This run uses the ASAP7 PDK with modified .lib files. The gates' delay, capacitance and power values were changed, so the results differ from those of the original ASAP7. The other PDK files (.lef, .gds, wire RC) are unchanged.

File: src/rtl/btn_debounce_if.sv
// Button conditioner bundle: raw button in, debounced level and press/release pulses out.
// The master side drives the raw button; the slave side is the debouncer.
interface btn_debounce_if;
  logic btn;
  logic btn_level;
  logic btn_press;
  logic btn_release;

  modport master (
    output btn,
    input  btn_level,
    input  btn_press,
    input  btn_release
  );

  modport slave (
    input  btn,
    output btn_level,
    output btn_press,
    output btn_release
  );
endinterface

File: src/rtl/btn_debounce.sv
// Push-button debouncer: 2-flop synchroniser plus stability-count FSM with registered level/pulse outputs.
// Latency DEBOUNCE_CYCLES+2 edges from first sampling; no backpressure, pulses are fire-and-forget.
module btn_debounce #(
  parameter int DEBOUNCE_CYCLES = 4,
  parameter int CNT_W           = 20
) (
  input  logic           clk,
  input  logic           rst_n,
  btn_debounce_if.slave  bif
);

  typedef enum logic [1:0] {
    IDLE         = 2'd0,
    PRESS_WAIT   = 2'd1,
    PRESSED      = 2'd2,
    RELEASE_WAIT = 2'd3
  } state_t;

  localparam logic [CNT_W-1:0] CNT_LAST = CNT_W'(DEBOUNCE_CYCLES - 1);

  logic             s1;
  logic             btn_sync;
  state_t           state;
  state_t           state_nxt;
  logic [CNT_W-1:0] cnt;
  logic [CNT_W-1:0] cnt_nxt;
  logic             level_q;
  logic             level_nxt;
  logic             press_q;
  logic             press_nxt;
  logic             release_q;
  logic             release_nxt;

  // Plain two-flop synchroniser: nothing may sit between these stages.
  always_ff @(posedge clk or negedge rst_n) begin
    if (!rst_n) begin
      s1       <= 1'b0;
      btn_sync <= 1'b0;
    end else begin
      s1       <= bif.btn;
      btn_sync <= s1;
    end
  end

  always_ff @(posedge clk or negedge rst_n) begin
    if (!rst_n) begin
      state     <= IDLE;
      cnt       <= '0;
      level_q   <= 1'b0;
      press_q   <= 1'b0;
      release_q <= 1'b0;
    end else begin
      state     <= state_nxt;
      cnt       <= cnt_nxt;
      level_q   <= level_nxt;
      press_q   <= press_nxt;
      release_q <= release_nxt;
    end
  end

  always_comb begin
    state_nxt   = state;
    cnt_nxt     = cnt;
    press_nxt   = 1'b0;
    release_nxt = 1'b0;
    case (state)
      IDLE: begin
        if (btn_sync) begin
          state_nxt = PRESS_WAIT;
          cnt_nxt   = '0;
        end
      end
      PRESS_WAIT: begin
        if (!btn_sync) begin
          state_nxt = IDLE;
          cnt_nxt   = '0;
        end else if (cnt < CNT_LAST) begin
          cnt_nxt = cnt + CNT_W'(1);
        end else begin
          state_nxt = PRESSED;
          cnt_nxt   = '0;
          press_nxt = 1'b1;
        end
      end
      PRESSED: begin
        if (!btn_sync) begin
          state_nxt = RELEASE_WAIT;
          cnt_nxt   = '0;
        end
      end
      RELEASE_WAIT: begin
        if (btn_sync) begin
          state_nxt = PRESSED;
          cnt_nxt   = '0;
        end else if (cnt < CNT_LAST) begin
          cnt_nxt = cnt + CNT_W'(1);
        end else begin
          state_nxt   = IDLE;
          cnt_nxt     = '0;
          release_nxt = 1'b1;
        end
      end
      default: begin
        state_nxt = IDLE;
        cnt_nxt   = '0;
      end
    endcase
    // Level is registered from the next state so it moves on the same edge as the pulses.
    level_nxt = (state_nxt == PRESSED) || (state_nxt == RELEASE_WAIT);
  end

  assign bif.btn_level   = level_q;
  assign bif.btn_press   = press_q;
  assign bif.btn_release = release_q;

endmodule
File: src/flat_wrapper.sv
// flat-port wrapper written by rule: the top's interface ports become plain ports
module btn_debounce_flat 
#(
  parameter int DEBOUNCE_CYCLES = 4,
  parameter int CNT_W           = 20
)
  (clk, rst_n, bif_btn, bif_btn_level, bif_btn_press, bif_btn_release);
  btn_debounce_if bif_i ();
  input  logic clk;
  input  logic rst_n;
  input wire logic [$bits(bif_i.btn)-1:0] bif_btn;
  output wire logic [$bits(bif_i.btn_level)-1:0] bif_btn_level;
  output wire logic [$bits(bif_i.btn_press)-1:0] bif_btn_press;
  output wire logic [$bits(bif_i.btn_release)-1:0] bif_btn_release;
  assign bif_i.btn = bif_btn;
  assign bif_btn_level = bif_i.btn_level;
  assign bif_btn_press = bif_i.btn_press;
  assign bif_btn_release = bif_i.btn_release;
  btn_debounce #(.DEBOUNCE_CYCLES(DEBOUNCE_CYCLES), .CNT_W(CNT_W)) u_core (.clk(clk), .rst_n(rst_n), .bif(bif_i));
endmodule
File: config.mk
export PLATFORM = asap7
export DESIGN_NAME = btn_debounce_flat
export DESIGN_NICKNAME = d
export VERILOG_FILES = /design/src/rtl/btn_debounce_if.sv /design/src/rtl/btn_debounce.sv /design/src/flat_wrapper.sv
export SDC_FILE = /design/constraint.sdc
export NUM_CORES = 1
export LEC_CHECK = 0
export BC_NLDM_LIB_FILES = /design/modified/asap7sc7p5t_AO_RVT_FF_nldm_211120.lib /design/modified/asap7sc7p5t_INVBUF_RVT_FF_nldm_220122.lib /design/modified/asap7sc7p5t_OA_RVT_FF_nldm_211120.lib /design/modified/asap7sc7p5t_SIMPLE_RVT_FF_nldm_211120.lib /design/modified/asap7sc7p5t_SEQ_RVT_FF_nldm_220123.lib
export BUFFER_PORTS_ARGS = -buffer_cell BUFx2_ASAP7_75t_R
export CAP_MARGIN = 20
export CORE_AREA = 1 1 5.1 5.3
export CORNER = BC
export DETAILED_ROUTE_END_ITERATION = 7
export DIE_AREA = 0 0 6.1 6.3
export PLACE_DENSITY = 0.58
export SYNTH_ARGS = -nofsm -noshare
export SYNTH_HDL_FRONTEND = slang
export SYNTH_SLANG_ARGS = --single-unit
export TNS_END_PERCENT = 5
File: constraint.sdc
# times in ps, capacitances in fF
create_clock -name clk -period 185 [get_ports clk]
set_input_delay 0 -clock clk [delete_from_list [all_inputs] [get_ports clk]]
set_output_delay 0 -clock clk [all_outputs]
set_load 0.5 [all_outputs]
File: asap7_excerpts/config.mk
# Some lines of asap7/config.mk
# A value set with ?= is a default, which the design's own settings replace.
export DONT_USE_CELLS          = *x1p*_ASAP7* *xp*_ASAP7*
export DONT_USE_CELLS          += SDF* ICG*
export IO_PLACER_H             ?= M4
export IO_PLACER_V             ?= M5
export MIN_ROUTING_LAYER       ?= M2
export MIN_CLK_ROUTING_LAYER   ?= M4
export MAX_ROUTING_LAYER       ?= M7
File: asap7_excerpts/tech.lef
# Some lines of asap7/lef/asap7_tech_1x_201209.lef
LAYER M2
  TYPE ROUTING ;
  DIRECTION HORIZONTAL ;
  WIDTH 0.018 ;
  PITCH 0.045 0.036 ;
END M2
LAYER M3
  TYPE ROUTING ;
  DIRECTION VERTICAL ;
  PITCH 0.036 ;
  WIDTH 0.018 ;
END M3
LAYER M4
  TYPE ROUTING ;
  DIRECTION HORIZONTAL ;
  PITCH 0.048 ;
  WIDTH 0.024 ;
END M4
LAYER M5
  TYPE ROUTING ;
  DIRECTION VERTICAL ;
  PITCH 0.048 ;
  WIDTH 0.024 ;
END M5
LAYER M6
  TYPE ROUTING ;
  DIRECTION HORIZONTAL ;
  PITCH 0.064 ;
  WIDTH 0.032 ;
END M6
LAYER M7
  TYPE ROUTING ;
  DIRECTION VERTICAL ;
  PITCH 0.064 ;
  WIDTH 0.032 ;
  TYPE ROUTING ;
  DIRECTION VERTICAL ;
END M7
# Some lines of asap7/lef/asap7sc7p5t_28_R_1x_220121a.lef
SITE asap7sc7p5t
  CLASS CORE ;
  SIZE 0.054 BY 0.270 ;
END asap7sc7p5t
File: asap7_excerpts/setRC.tcl
# Some lines of asap7/setRC.tcl
# Resistance in kohm and capacitance in fF, per um of wire. Final timing uses extracted values instead.
set_layer_rc -layer M2 -resistance 4.62311E-02 -capacitance 1.84542E-01
set_layer_rc -layer M3 -resistance 3.63251E-02 -capacitance 1.53955E-01
set_layer_rc -layer M4 -resistance 2.03083E-02 -capacitance 1.89434E-01
set_layer_rc -layer M5 -resistance 1.93005E-02 -capacitance 1.71593E-01
set_layer_rc -layer M6 -resistance 1.18619E-02 -capacitance 1.76146E-01
set_layer_rc -layer M7 -resistance 1.25311E-02 -capacitance 1.47030E-01
set_wire_rc -signal -resistance 3.23151E-02 -capacitance 1.73323E-01
set_wire_rc -clock -resistance 5.13971E-02 -capacitance 1.44549E-01
File: asap7_excerpts/modified/cells.lib
/* Modified .lib (not the original ASAP7 values) */
/* An excerpt, not the whole library; the values are the modified ones that the flow read. It holds,
   for a selection of cell families, the type with the most total area after synthesis of the first
   run. It also covers part of the worst setup path after synthesis of the first run. Delay tables
   are given for some arcs of that path, cut to the rows and columns near its slews and loads. Of an
   arc's conditions, only those that set its delay on the path are kept. The other tables are
   samples, cut to their first index points. All files have the units and conditions of the first.
   Everything else is left out. */
/* /design/modified/asap7sc7p5t_INVBUF_RVT_FF_nldm_220122.lib (modified) */
library (asap7sc7p5t_INVBUF_RVT_FF_nldm_211120) {
  delay_model : table_lookup;
  capacitive_load_unit (1,ff);
  leakage_power_unit : "1pW";
  time_unit : "1ps";
  voltage_unit : "1V";
  nom_voltage : 0.77;
  lu_table_template (delay_template_7x7_x1) {
    variable_1 : input_net_transition;
    variable_2 : total_output_net_capacitance;
  }
  power_lut_template (power_template_7x7_x1) {
    variable_1 : input_transition_time;
    variable_2 : total_output_net_capacitance;
  }
  cell (BUFx6f_ASAP7_75t_R) {
    area : 0.1458;
    leakage_power () {
      value : 347.037;
    }
    pin (Y) {
      direction : output;
      function : "A";
      max_capacitance : 184.32;
      timing () {
        related_pin : "A";
        timing_sense : positive_unate;
        timing_type : combinational;
        cell_fall (delay_template_7x7_x1) {
          index_1 ("20, 40");
          index_2 ("2.88, 5.76, 11.52");
          values ( \
            "29.5931, 32.5525, 37.431", \
            "37.5385, 40.662, 45.7668" \
          );
        }
      }
    }
    pin (A) {
      direction : input;
      capacitance : 1.31983;
      rise_capacitance : 1.31983;
      fall_capacitance : 1.31632;
    }
  }
  cell (INVx1_ASAP7_75t_R) {
    area : 0.04374;
    leakage_power () {
      value : 40.4441;
    }
    pin (Y) {
      direction : output;
      function : "!A";
      max_capacitance : 46.08;
      timing () {
        related_pin : "A";
        timing_sense : negative_unate;
        timing_type : combinational;
        cell_rise (delay_template_7x7_x1) {
          index_1 ("5, 10");
          index_2 ("0.72, 1.44");
          values ( \
            "7.41321, 10.232", \
            "9.52282, 12.6323" \
          );
        }
      }
      internal_power () {
        related_pin : "A";
        rise_power (power_template_7x7_x1) {
          index_1 ("5, 10, 20");
          index_2 ("0.72, 1.44");
          values ( \
            "0.227926, 0.234743", \
            "0.219454, 0.223557", \
            "0.222413, 0.224017" \
          );
        }
      }
    }
    pin (A) {
      direction : input;
      capacitance : 0.929854;
      rise_capacitance : 0.929802;
      fall_capacitance : 0.929854;
    }
  }
}
/* /design/modified/asap7sc7p5t_OA_RVT_FF_nldm_211120.lib (modified) */
library (asap7sc7p5t_OA_RVT_FF_nldm_211120) {
  lu_table_template (delay_template_7x7_x1) {
    variable_1 : input_net_transition;
    variable_2 : total_output_net_capacitance;
  }
  cell (OA21x2_ASAP7_75t_R) {
    area : 0.10206;
    leakage_power () {
      value : 172.854;
    }
    pin (Y) {
      direction : output;
      function : "(A1 * B) + (A2 * B)";
      max_capacitance : 92.16;
      timing () {
        related_pin : "A1";
        timing_sense : positive_unate;
        timing_type : combinational;
        cell_rise (delay_template_7x7_x1) {
          index_1 ("5, 10, 20");
          index_2 ("1.44, 2.88");
          values ( \
            "25.2482, 29.3333", \
            "27.6074, 31.6934", \
            "32.1306, 36.1746" \
          );
        }
      }
    }
    pin (A1) {
      direction : input;
      capacitance : 0.766763;
      rise_capacitance : 0.756549;
      fall_capacitance : 0.766763;
    }
    pin (A2) {
      direction : input;
      capacitance : 0.804128;
      rise_capacitance : 0.804128;
      fall_capacitance : 0.804042;
    }
    pin (B) {
      direction : input;
      capacitance : 0.789038;
      rise_capacitance : 0.789038;
      fall_capacitance : 0.780272;
    }
  }
}
/* /design/modified/asap7sc7p5t_SIMPLE_RVT_FF_nldm_211120.lib (modified) */
library (asap7sc7p5t_SIMPLE_RVT_FF_nldm_250407) {
  lu_table_template (delay_template_7x7) {
    variable_1 : input_net_transition;
    variable_2 : total_output_net_capacitance;
  }
  power_lut_template (power_template_7x7) {
    variable_1 : input_transition_time;
    variable_2 : total_output_net_capacitance;
  }
  cell (AND3x1_ASAP7_75t_R) {
    area : 0.08748;
    cell_leakage_power : 51.5858;
    leakage_power () {
      value : 51.5858;
    }
    pin (Y) {
      direction : output;
      function : "(A * B * C)";
      max_capacitance : 46.08;
      timing () {
        related_pin : "A";
        timing_sense : positive_unate;
        timing_type : combinational;
        cell_rise (delay_template_7x7) {
          index_1 ("5, 10");
          index_2 ("0.72, 1.44, 2.88");
          values ( \
            "27.2585, 31.6887, 39.2535", \
            "29.4316, 33.8371, 41.3902" \
          );
        }
      }
      internal_power () {
        related_pin : "C";
        rise_power (power_template_7x7) {
          index_1 ("5, 10, 20");
          index_2 ("0.72, 1.44");
          values ( \
            "0.325912, 0.334763", \
            "0.316302, 0.325058", \
            "0.307386, 0.313114" \
          );
        }
      }
    }
    pin (A) {
      direction : input;
      capacitance : 0.672922;
      rise_capacitance : 0.671995;
      fall_capacitance : 0.672922;
    }
    pin (B) {
      direction : input;
      capacitance : 0.63082;
      rise_capacitance : 0.63082;
      fall_capacitance : 0.619314;
    }
    pin (C) {
      direction : input;
      capacitance : 0.66478;
      rise_capacitance : 0.66478;
      fall_capacitance : 0.652482;
    }
  }
  cell (NAND2x2_ASAP7_75t_R) {
    area : 0.1458;
    cell_leakage_power : 109.535;
    leakage_power () {
      value : 109.535;
    }
    pin (Y) {
      direction : output;
      function : "(!A) + (!B)";
      max_capacitance : 92.16;
      timing () {
        related_pin : "A";
        timing_sense : negative_unate;
        timing_type : combinational;
        cell_rise (delay_template_7x7) {
          index_1 ("5, 10, 20");
          index_2 ("1.44, 2.88");
          values ( \
            "10.6291, 13.4134", \
            "12.9011, 15.7023", \
            "16.8708, 20.2238" \
          );
        }
      }
    }
    pin (A) {
      direction : input;
      capacitance : 2.60287;
      rise_capacitance : 2.60287;
      fall_capacitance : 2.52488;
    }
    pin (B) {
      direction : input;
      capacitance : 2.75498;
      rise_capacitance : 2.75026;
      fall_capacitance : 2.75498;
    }
  }
  cell (NOR3x1_ASAP7_75t_R) {
    area : 0.16038;
    cell_leakage_power : 60.1235;
    leakage_power () {
      value : 60.1235;
    }
    pin (Y) {
      direction : output;
      function : "(!A * !B * !C)";
      max_capacitance : 46.08;
      timing () {
        related_pin : "A";
        timing_sense : negative_unate;
        timing_type : combinational;
        cell_rise (delay_template_7x7) {
          index_1 ("5, 10");
          index_2 ("0.72, 1.44, 2.88");
          values ( \
            "11.4609, 14.9871, 21.7661", \
            "13.7886, 17.3621, 24.1601" \
          );
        }
      }
    }
    pin (A) {
      direction : input;
      capacitance : 1.88015;
      rise_capacitance : 1.88015;
      fall_capacitance : 1.87398;
    }
    pin (B) {
      direction : input;
      capacitance : 1.8294;
      rise_capacitance : 1.76486;
      fall_capacitance : 1.8294;
    }
    pin (C) {
      direction : input;
      capacitance : 1.77793;
      rise_capacitance : 1.70637;
      fall_capacitance : 1.77793;
    }
  }
  cell (OR3x4_ASAP7_75t_R) {
    area : 0.13122;
    cell_leakage_power : 250.562;
    leakage_power () {
      value : 250.562;
    }
    pin (Y) {
      direction : output;
      function : "(A) + (B) + (C)";
      max_capacitance : 184.32;
      timing () {
        related_pin : "C";
        timing_sense : positive_unate;
        timing_type : combinational;
        cell_fall (delay_template_7x7) {
          index_1 ("40, 80, 160");
          index_2 ("2.88, 5.76, 11.52");
          values ( \
            "48.9244, 53.0443, 59.6704", \
            "55.7194, 59.959, 66.7257", \
            "66.7402, 71.1023, 78.122" \
          );
        }
      }
    }
    pin (A) {
      direction : input;
      capacitance : 0.811514;
      rise_capacitance : 0.811514;
      fall_capacitance : 0.810383;
    }
    pin (B) {
      direction : input;
      capacitance : 0.760504;
      rise_capacitance : 0.745652;
      fall_capacitance : 0.760504;
    }
    pin (C) {
      direction : input;
      capacitance : 0.79642;
      rise_capacitance : 0.780785;
      fall_capacitance : 0.79642;
    }
  }
  cell (TIEHIx1_ASAP7_75t_R) {
    area : 0.04374;
    cell_leakage_power : 0.821604;
    leakage_power () {
      value : 0.821604;
    }
    pin (H) {
      direction : output;
      function : "1";
    }
  }
  cell (XNOR2x1_ASAP7_75t_R) {
    area : 0.17496;
    cell_leakage_power : 224.148;
    leakage_power () {
      value : 224.148;
    }
    pin (Y) {
      direction : output;
      function : "(A * B) + (!A * !B)";
      max_capacitance : 46.08;
      timing () {
        related_pin : "B";
        timing_sense : positive_unate;
        timing_type : combinational;
        when : "A";
        cell_fall (delay_template_7x7) {
          index_1 ("10, 20");
          index_2 ("2.88, 5.76");
          values ( \
            "36.0356, 47.1021", \
            "41.5563, 52.6611" \
          );
        }
      }
    }
    pin (A) {
      direction : input;
      capacitance : 2.08471;
      rise_capacitance : 2.02936;
      fall_capacitance : 2.08471;
    }
    pin (B) {
      direction : input;
      capacitance : 2.10706;
      rise_capacitance : 2.08934;
      fall_capacitance : 2.10706;
    }
  }
}
/* /design/modified/asap7sc7p5t_SEQ_RVT_FF_nldm_220123.lib (modified) */
library (asap7sc7p5t_SEQ_RVT_FF_nldm_220123) {
  lu_table_template (delay_template_7x7) {
    variable_1 : input_net_transition;
    variable_2 : total_output_net_capacitance;
  }
  power_lut_template (passive_power_template_7x1) {
    variable_1 : input_transition_time;
  }
  cell (DFFASRHQNx1_ASAP7_75t_R) {
    area : 0.37908;
    leakage_power () {
      value : 158.257;
    }
    pin (QN) {
      direction : output;
      function : "IQN";
      max_capacitance : 46.08;
      timing () {
        related_pin : "CLK";
        timing_sense : non_unate;
        timing_type : rising_edge;
        cell_fall (delay_template_7x7) {
          index_1 ("5, 10");
          index_2 ("0.72, 1.44");
          values ( \
            "46.7487, 51.7641", \
            "48.7099, 53.7317" \
          );
        }
      }
    }
    pin (CLK) {
      direction : input;
      capacitance : 0.618877;
      rise_capacitance : 0.618877;
      fall_capacitance : 0.618638;
      internal_power () {
        when : "(!D * !RESETN * !SETN * !QN)";
        rise_power (passive_power_template_7x1) {
          index_1 ("5, 10");
          values ( \
            "0.357915, 0.352736" \
          );
        }
      }
    }
    pin (D) {
      direction : input;
      capacitance : 0.766818;
      rise_capacitance : 0.766818;
      fall_capacitance : 0.763229;
    }
    pin (RESETN) {
      direction : input;
      capacitance : 0.987578;
      rise_capacitance : 0.987578;
      fall_capacitance : 0.984373;
    }
    pin (SETN) {
      direction : input;
      capacitance : 1.43229;
      rise_capacitance : 1.4294;
      fall_capacitance : 1.43229;
    }
    ff (IQN,IQNN) {
      clear : "!SETN";
      clocked_on : "CLK";
      next_state : "!D";
      preset : "!RESETN";
    }
  }
}
Results with the modified .lib:
Use of the excerpt's cells after synthesis of the first run
- cells by type (library cell ; count ; total area (µm²)):
    DFFASRHQNx1 ; 8 ; 3.033
    INVx1 ; 8 ; 0.350
    AND3x1 ; 3 ; 0.262
    XNOR2x1 ; 1 ; 0.175
    NOR3x1 ; 1 ; 0.160
    BUFx6f ; 1 ; 0.146
    NAND2x2 ; 1 ; 0.146
    OR3x4 ; 1 ; 0.131
    OA21x2 ; 1 ; 0.102
    TIEHIx1 ; 1 ; 0.044
    types not in the excerpt (6) ; 7 ; 0.744
    all cells ; 33 ; 5.293

Cell delays on the worst setup path before layout of the first run
No wires, ideal clock.
- kind: register to register
- launch clock arrival: 0.0 ps
- arc by arc (library cell ; pins ; edge in and out ; input transition (ps) ; output load (fF) ; arc delay (ps)):
    DFFASRHQNx1 ; CLK -> QN ; rise -> fall ; 0.0 ; 1.32 ; 48.9
    BUFx6f ; A -> Y ; fall -> fall ; 23.4 ; 6.98 ; 35.0
    XNOR2x1 ; B -> Y ; fall -> fall ; 17.7 ; 2.89 ; 40.3
    OR3x4 ; C -> Y ; fall -> fall ; 43.2 ; 2.52 ; 49.0
    NAND2x2 ; A -> Y ; fall -> rise ; 16.8 ; 0.77 ; 14.1
- arrival: 187.3 ps
- required time: 165.4 ps
- path slack: -21.9 ps

Results with the modified .lib:
==> results.sh, run 1 <==
export IMPL_coreArea_um2=16.4
export IMPL_maxSlewViolCount=0
export IMPL_portBuffers=5
export IMPL_clock_root_buffer="BUFx2"
export IMPL_grt_ovfl_total=0
export IMPL_p_leak_uw=0.00395
export IMPL_synth_area_leaders="DFFASRHQNx1 57%, INVx1 6.6%, AND3x1 5.0%"
export IMPL_tightestPinTransition_ps=80.9
export IMPL_vias=351
export IMPL_fin_crit_sh=1.14
export IMPL_crit_path_start_kind="flop"
export IMPL_final_setup_skew_ps=2.68
export IMPL_endpoint_kind="output port"
export IMPL_htreeDepth=1
export IMPL_die_y_um=6.30
export IMPL_total_power_uw=279
export IMPL_insertedDiodeCount=0
export IMPL_hpwl_um=59.6
export IMPL_report_final_hold_viol_count=0
export IMPL_synth_top_area_frac=0.573
export IMPL_start_util=0.323
export IMPL_ant_nets=0
export IMPL_synth_xor_area_frac=0.0661
export IMPL_syn2layout_area_growth_pct=48.7
export IMPL_final_nets=63
export IMPL_grt_pass1_wl_um=135
export IMPL_rsz0062_at_grt="yes"
export IMPL_max_vdd_ir_drop_mv=8.02
export IMPL_worstHoldPathCells=4
export IMPL_max_freq_mhz=4750
export IMPL_ys_seq_elements=8
export IMPL_fp_dieW_um=6.10
export IMPL_drt_pass1_iterations=2
export IMPL_layout_commonest_cell="BUFx2"
export IMPL_ff2ff_path_depth=3
export IMPL_cts_buffers=3
export IMPL_post_dp_cell_area_um2=7.04
export IMPL_max_slew_margin_rel=0.747
export IMPL_drc_errors=0
export IMPL_die_area_um2=38.4
export IMPL_routed_wl_um=78
export IMPL_seq_area_frac_synth=0.573
export IMPL_grt_pass1_vias=346
export IMPL_fin_crit_ps=211
export IMPL_clkTransAtPathRegs_ps=22
export IMPL_grt_max_degree=9
export IMPL_synthSimpleGateAreaFrac=0.240
export IMPL_cts_tree="done"
export IMPL_min_path_type="in -> reg"
export IMPL_worstSetupPathType="reg -> out"
export IMPL_yosysTopAreaCell="DFFASRHQNx1"
export IMPL_syn_area_per_cell_um2=0.160
export IMPL_pwr_density_cell_nw_per_um2=35400
export IMPL_fillers=90
export IMPL_drive_gt1_frac=0.414
export IMPL_setup_viol=7
export IMPL_cp_required_ps=185
export IMPL_synth_comb_area_leader="simple AND/OR/NAND/NOR gates"
export IMPL_synthCells=33
export IMPL_fin_ws_ps=-25.5
export IMPL_crit_arrival_ps=211
export IMPL_dp_slack_ps=-15.2
export IMPL_design_area_um2=7.87
export IMPL_status="complete, but fails checks"
export IMPL_final_cell_mix="13 x BUFx2, 8 x DFFASRHQNx1, 8 x TIEHIx1"
export IMPL_synth_warnings=1
export IMPL_routabilityCongestion=0.463
export IMPL_synth_distinct_cells=16
export IMPL_drtIter0Drc=6
export IMPL_clock_latency_ps=53
export IMPL_row_count=15
export IMPL_timing_max_cap_violations=0
export IMPL_clock_sinks=8
export IMPL_clockBufferDepth=2
export IMPL_violations="negative setup slack"
export IMPL_avgViaCountPerCell=3.99
export IMPL_syn_area_um2=5.29
export IMPL_synth_compound_area_frac=0.0193
export IMPL_groute_usage_overall=0.0305
export IMPL_crit_fanout=3
export IMPL_wl_per_cell_um=0.886
export IMPL_pin_count=6
export IMPL_synthAdderAreaFrac=0
==> final timing paths <==
check	startpoint	to	slack (ps)
max in group asynchronous	rst_n	u_core.s1$_DFF_PN0_	150
setup reg to reg	u_core.bif.btn_level$_DFFE_PN0N_	u_core.cnt[0]$_DFFE_PN0P_	-17
setup / recovery	u_core.bif.btn_level$_DFFE_PN0N_	bif_btn_level	-26
min in group asynchronous	rst_n	u_core.cnt[0]$_DFFE_PN0P_	20
hold / removal	bif_btn	u_core.s1$_DFF_PN0_	19
hold reg to reg	u_core.s1$_DFF_PN0_	u_core.btn_sync$_DFF_PN0_	42
==> Yosys cell counts <==
cell type,count
OR3x1,1
NOR2x1,1
BUFx6f,1
OR3x4,1
AND3x1,3
XOR2x1,1
XNOR2x1,1
NOR3x1,1
OR3x2,1
NAND2x2,1
INVx1,8
OA21x2,1
AND4x1,2
NAND2x1,1
DFFASRHQNx1,8
TIEHIx1,1
==> worst max-delay path: stages (launching register included) <==
cell and delay (ps):
DFFASRHQNx1 75, BUFx3 44, INVx2 13, BUFx3 25
==> per-layer routing <==
metal  vias to the layer above  wire length, um  track usage
M5                           0                3       0.0207
M3                          19               39       0.0594
M4                           6                7       0.0183
M1                         141                -            -
M2                         185               28       0.0522
M7                           -                0            0
M6                           0                0            0
==> registers in the layout, indices dropped and copies added, names as in the netlist <==
signal                  flops
u_core.btn_sync             1
u_core.bif.btn_release      1
u_core.bif.btn_level        1
u_core.s1                   1
u_core.cnt                  2
u_core.state                1
u_core.bif.btn_press        1
==> stage by stage <==
stage          cells  utilization  setup TNS (ps)  hold WS, ps
4_1_cts           88        0.480            -103         17.8
2_1_floorplan     40            -           -41.0        -21.6
3_5_place_dp      78        0.429           -51.0         7.87
5_1_grt           88        0.480            -134         18.0
3_3_place_gp      78        0.429           -45.7         7.87
6_report          88        0.480            -105         18.6
==> kinds of logic (layout without fill, tap and decap cells) <==
group,Yosys count,after routing
DFF,8,8
xor gates and xnor gates,2,2
other,1,8
AOI/OAI and AO/OA,1,1
and+or+nand+nor,12,12
buffers and inverters,9,27
==> power breakdown <==
group          leakage (uW)  switching [uW]  total (uW)  internal [uW]
Clock              0.000174            24.3        44.5           20.2
Combinational       0.00305            51.3         127           75.5
Sequential         0.000732            25.8         107           81.6
Total               0.00395             101         279            177
==> cell type report <==
cell class | instances | area, um^2 | share of cell area
Clock buffer | 3 | 0.219 | 0.0278
Inverter | 8 | 0.365 | 0.0463
Multi-Input combinational cell | 15 | 1.72 | 0.219
Sequential cell | 8 | 3.03 | 0.385
Tap cell | 30 | 0.875 | 0.111
Tie cell | 8 | 0.350 | 0.0444
Timing Repair Buffer | 16 | 1.31 | 0.167
==> repair_timing <==
action,CTS,global route
gates resized for setup,2,0
endpoints found under the setup margin,6,7
hold endpoints to repair,9,0
hold buffers,6,0
pin swaps,1,0
setup buffers,1,0
(Power assumes the default switching activity.)
==> run 2: changes to the inputs <==
--- a/config.mk
+++ b/config.mk
@@ -13,6 +13,7 @@
 export DETAILED_ROUTE_END_ITERATION = 7
 export DIE_AREA = 0 0 6.1 6.3
 export PLACE_DENSITY = 0.58
+export SETUP_SLACK_MARGIN = 50.0
 export SYNTH_ARGS = -nofsm -noshare
 export SYNTH_HDL_FRONTEND = slang
 export SYNTH_SLANG_ARGS = --single-unit
Results with the modified .lib:
==> run 2 against run 1 <==
Effect of this change:
- the run still ends with negative setup slack unresolved
- clock skew unchanged
- die area unchanged
- worst hold slack unchanged
- count of clock-buffer cells in the layout is the same
- register-to-register slack about the same
- via count is 0.57% higher
- flip-flop and latch count unchanged
- sequential power about the same
- wire length is 1.3% higher
- setup slack stayed put
- global-route usage is essentially flat
- highest routed layer unchanged
==> results.sh, run 2 (synthesized netlist as in run 1, its figures left out) <==
export IMPL_status="complete, but fails checks"
export IMPL_violations="negative setup slack"
export IMPL_crit_top_cell="BUFx3"
export IMPL_pin_count=6
export IMPL_drive_gt1_frac=0.414
export IMPL_maxSlewViolCount=0
export IMPL_drc_errors=0
export IMPL_die_y_um=6.30
export IMPL_coreArea_um2=16.4
export IMPL_max_freq_mhz=4750
export IMPL_clock_sinks=8
export IMPL_fin_crit_ps=211
export IMPL_layout_commonest_cell="BUFx2"
export IMPL_multi_input_area_um2=1.72
export IMPL_grt_pass1_wl_um=137
export IMPL_timing_hold_ws_ps=18.6
export IMPL_final_cell_mix="11 x BUFx2, 8 x DFFASRHQNx1, 8 x TIEHIx1"
export IMPL_regMostFlops="u_core.cnt"
export IMPL_min_path_type="in -> reg"
export IMPL_clockBufferDepth=2
export IMPL_insertedDiodeCount=0
export IMPL_cts_tree="done"
export IMPL_wl_m4_um=6
export IMPL_groute_usage_overall=0.0309
export IMPL_pwr_density_cell_nw_per_um2=35300
export IMPL_fin_crit_sh=1.14
export IMPL_final_nets=63
export IMPL_grt_pass1_vias=351
export IMPL_cp_required_ps=185
export IMPL_timing_max_cap_violations=0
export IMPL_final_setup_skew_ps=2.68
export IMPL_start_util=0.323
export IMPL_endpoint_kind="output port"
export IMPL_crit_fanout=3
export IMPL_crit_arrival_ps=211
export IMPL_rsz0062_at_grt="yes"
export IMPL_cp_cell_sequence="BUFx3 > INVx2 > BUFx3"
export IMPL_clock_root_buffer="BUFx2"
export IMPL_grt_ovfl_total=0
export IMPL_grt_max_degree=9
export IMPL_wl_m2_um=29
export IMPL_dr_wl_m3_um=40
export IMPL_largest_reg_flops=2
export IMPL_clkTransAtPathRegs_ps=22
export IMPL_clock_latency_ps=53
export IMPL_ant_nets=0
export IMPL_tightestPinTransition_ps=80.9
export IMPL_fp_dieW_um=6.10
export IMPL_max_vdd_ir_drop_mv=8.02
export IMPL_drtIter0Drc=6
export IMPL_fin_ws_ps=-25.5
export IMPL_portBuffers=5
export IMPL_critical_path_slowest_cell="DFFASRHQNx1"
export IMPL_drt_pass1_iterations=2
export IMPL_crit_path_start_kind="flop"
export IMPL_hpwl_um=59.6
export IMPL_routabilityCongestion=0.463
export IMPL_htreeDepth=1
export IMPL_p_leak_uw=0.00405
export IMPL_worstSetupPathType="reg -> out"
export IMPL_die_area_um2=38.4
export IMPL_row_count=15
export IMPL_critPathMaxStageDelay_ps=75
export IMPL_wl_per_cell_um=0.898
export IMPL_max_slew_margin_rel=0.747
export IMPL_routed_wl_um=79
export IMPL_vias=353
export IMPL_avgViaCountPerCell=4.01
export IMPL_cts_buffers=3
export IMPL_final_seq_area_um2=3.03
export IMPL_report_final_hold_viol_count=0
export IMPL_syn2layout_area_growth_pct=49.3
export IMPL_design_area_um2=7.90
export IMPL_fillers=91
export IMPL_setup_viol=7
export IMPL_post_dp_cell_area_um2=7.04
-- run 2: changes by cell type in the layout (fill, tap and decap cells not counted) --
cell   before  now
BUFx2      13   11
BUFx3       5    7
-- run 2: repair_timing --
action,4_1_cts,5_1_grt
setup buffers,1,0
setup endpoints to repair,9,9
endpoints found under the hold margin,9,0
pin swaps,1,0
resized for setup,4,0
cloned,0,0
hold buffers,6,0
-- run 2: critical path: cells and delay by family (launching register included) --
kind / cells / cell delay, ps
DFF: 1 / 75
buffers and inverters: 3 / 82
-- run 2: path summary, 6_finish.rpt --
path,to,cells after the start,start,slack (ps)
max,bif_btn_level,3,u_core.bif.btn_level$_DFFE_PN0N_,-26
min,u_core.s1$_DFF_PN0_,4,bif_btn,19
max reg2reg,u_core.cnt[0]$_DFFE_PN0P_,3,u_core.bif.btn_level$_DFFE_PN0N_,-17
min reg2reg,u_core.btn_sync$_DFF_PN0_,1,u_core.s1$_DFF_PN0_,42
max in group asynchronous,u_core.s1$_DFF_PN0_,4,rst_n,150
min in group asynchronous,u_core.cnt[0]$_DFFE_PN0P_,4,rst_n,20
-- run 2: per-layer routing --
| layer | GRT usage | share of wire | up-vias |
|---|---|---|---|
| M3 | 0.0610 | 0.51 | 19 |
| M7 | 0 | 0 | - |
| M4 | 0.0172 | 0.076 | 6 |
| M1 | - | - | 141 |
| M6 | 0 | 0 | 0 |
| M2 | 0.0532 | 0.37 | 187 |
| M5 | 0.0207 | 0.038 | 0 |
-- run 2: power by group --
part,switching (uW),internal (uW)
sequential,25.8,81.6
combinational,51.3,75.6
clock,24.3,20.2
total,101,177
-- run 2: layout make-up --
type	count	share of cell area
sequential	8	0.384
timing repair buffer	16	0.170
tap	30	0.111
clock buffer	3	0.0277
multi-input combinational	15	0.218
inverter	8	0.0461
tie	8	0.0443
-- run 2: through the flow --
stage / total power, uW / utilization / setup WS [ps] / instances / TNS, ps
4_1_cts: 279 / 0.482 / -25.6 / 88 / -103
2_1_floorplan: 191 / - / -21.9 / 40 / -41.0
6_report: 279 / 0.482 / -25.5 / 88 / -105
3_3_place_gp: 219 / 0.429 / -14.0 / 78 / -45.7
3_5_place_dp: 220 / 0.429 / -15.2 / 78 / -51.0
5_1_grt: 288 / 0.482 / -31.6 / 88 / -134
==> run 3: changes to the inputs <==
--- a/config.mk
+++ b/config.mk
@@ -13,6 +13,7 @@
 export DETAILED_ROUTE_END_ITERATION = 7
 export DIE_AREA = 0 0 6.1 6.3
 export PLACE_DENSITY = 0.58
+export RECOVER_POWER = 100
 export SETUP_SLACK_MARGIN = 50.0
 export SYNTH_ARGS = -nofsm -noshare
 export SYNTH_HDL_FRONTEND = slang
Results with the modified .lib:
==> run 3 against run 2 <==
Effect of this change:
- the run still ends with negative setup slack unresolved
- die area unchanged
- worst hold slack unchanged
- cell count unchanged
- setup slack unchanged
- critical path type unchanged
- critical endpoint unchanged
- largest cell class unchanged
==> results.sh, run 3 (synthesized netlist as in run 1, its figures left out) <==
export IMPL_drt_pass1_iterations=2
export IMPL_crit_arrival_ps=211
export IMPL_dp_slack_ps=-15.2
export IMPL_fillers=93
export IMPL_htreeDepth=1
export IMPL_endpoint_kind="output port"
export IMPL_r2r_end="u_core.cnt[0]$_DFFE_PN0P_"
export IMPL_drtIter0Drc=6
export IMPL_clock_sinks=8
export IMPL_portBuffers=5
export IMPL_fp_dieW_um=6.10
export IMPL_layout_commonest_cell="BUFx2"
export IMPL_row_count=15
export IMPL_final_cells=88
export IMPL_r2r_setup_slack_ps=-17
export IMPL_die_y_um=6.30
export IMPL_max_slew_margin_rel=0.747
export IMPL_critPathMaxStageDelay_ps=75
export IMPL_setup_tns_final_ps=-105
export IMPL_cp_depth=3
export IMPL_fin_crit_ps=211
export IMPL_crit_path_start_kind="flop"
export IMPL_final_nets=63
export IMPL_post_dp_cell_area_um2=7.04
export IMPL_avgViaCountPerCell=4.01
export IMPL_multi_input_area_um2=1.72
export IMPL_groute_usage_overall=0.0309
export IMPL_pin_count=6
export IMPL_grt_ovfl_total=0
export IMPL_hpwl_um=59.6
export IMPL_wl_per_cell_um=0.898
export IMPL_violations="negative setup slack"
export IMPL_ant_nets=0
export IMPL_final_cell_mix="13 x BUFx2, 8 x DFFASRHQNx1, 8 x TIEHIx1"
export IMPL_status="complete, but fails checks"
export IMPL_ff2ff_path_depth=3
export IMPL_drive_gt1_frac=0.414
export IMPL_syn2layout_area_growth_pct=48.7
export IMPL_regMostFlops="u_core.cnt"
export IMPL_rsz0062_at_grt="yes"
export IMPL_grt_max_degree=9
export IMPL_total_power_uw=279
export IMPL_design_area_um2=7.87
export IMPL_worstSetupPathType="reg -> out"
export IMPL_max_vdd_ir_drop_mv=8.02
export IMPL_drc_errors=0
export IMPL_crit_top_cell="BUFx3"
export IMPL_min_path_type="in -> reg"
export IMPL_tightestPinTransition_ps=80.9
export IMPL_final_setup_skew_ps=2.68
export IMPL_crit_fanout=3
export IMPL_critical_path_slowest_cell="DFFASRHQNx1"
export IMPL_cp_required_ps=185
export IMPL_timing_max_cap_violations=0
export IMPL_clock_latency_ps=53
export IMPL_dpl_cell_count=78
export IMPL_max_freq_mhz=4750
export IMPL_r2r_start="u_core.bif.btn_level$_DFFE_PN0N_"
export IMPL_final_seq_area_um2=3.03
export IMPL_cp_top_family="buffers and inverters"
export IMPL_fin_crit_sh=1.14
export IMPL_endpoint="bif_btn_level"
export IMPL_setup_viol=7
export IMPL_startpoint="u_core.bif.btn_level$_DFFE_PN0N_"
export IMPL_cts_buffers=3
export IMPL_insertedDiodeCount=0
export IMPL_maxSlewViolCount=0
export IMPL_routabilityCongestion=0.463
export IMPL_coreArea_um2=16.4
export IMPL_clock_root_buffer="BUFx2"
export IMPL_cp_num_buf_inv=3
export IMPL_vias=353
export IMPL_cts_tree="done"
export IMPL_largest_reg_flops=2
export IMPL_p_leak_uw=0.00395
export IMPL_die_area_um2=38.4
export IMPL_report_final_hold_viol_count=0
export IMPL_routed_wl_um=79
export IMPL_start_util=0.323
export IMPL_cp_cell_sequence="BUFx3 > INVx2 > BUFx3"
export IMPL_grt_pass1_wl_um=137
export IMPL_clkTransAtPathRegs_ps=22
export IMPL_pwr_density_cell_nw_per_um2=35400
export IMPL_fin_ws_ps=-25.5
export IMPL_clockBufferDepth=2
export IMPL_grt_pass1_vias=351
==> run 3: layout make-up <==
type	count	share of cell area
flip-flops and latches	8	0.385
multi-input cells	15	0.219
repair buffers	16	0.167
well taps	30	0.111
inverters	8	0.0463
tie cells	8	0.0444
clock buffers	3	0.0278
==> run 3: repair_timing <==
item,4_1_cts,5_1_grt
gates cloned,0,0
hold endpoints to repair,9,0
hold buffers,6,0
setup buffers,1,0
setup endpoints to repair,9,9
gates resized for setup,4,0
pin swaps,1,0
==> run 3: report_power, final <==
group          switching [uW]  internal [uW]
clock network            24.3           20.2
logic                    51.3           75.5
registers                25.8           81.6
==> run 3: how the worst min path moves through the flow <==
stage | end | cells after the start | startpoint
2_1_floorplan | u_core.bif.btn_level$_DFFE_PN0N_ | 0 | rst_n
3_3_place_gp | u_core.s1$_DFF_PN0_ | 1 | bif_btn
3_5_place_dp | u_core.s1$_DFF_PN0_ | 1 | bif_btn
4_1_cts | u_core.s1$_DFF_PN0_ | 4 | bif_btn
5_1_grt | u_core.s1$_DFF_PN0_ | 4 | bif_btn
6_report | u_core.s1$_DFF_PN0_ | 4 | bif_btn
==> run 3: tightest hold or removal path, cell delays in order <==
cell,delay [ps]
BUFx2,19
BUFx2,23
BUFx2,23
BUFx2,24
==> run 3: layer usage <==
layer / vias to the layer above / GRT usage / wire [um]
M1: 141 / - / -
M2: 187 / 0.0532 / 28
M3: 19 / 0.0610 / 40
M4: 6 / 0.0172 / 7
M5: 0 / 0.0207 / 3
M6: 0 / 0 / 0
M7: - / 0 / 0
==> run 3: through the flow <==
stage,utilization,hold WS [ps]
floorplan,-,-21.6
global placement,0.429,7.87
detailed placement,0.429,7.87
CTS,0.482,17.8
global route,0.480,18.0
finish,0.480,18.6
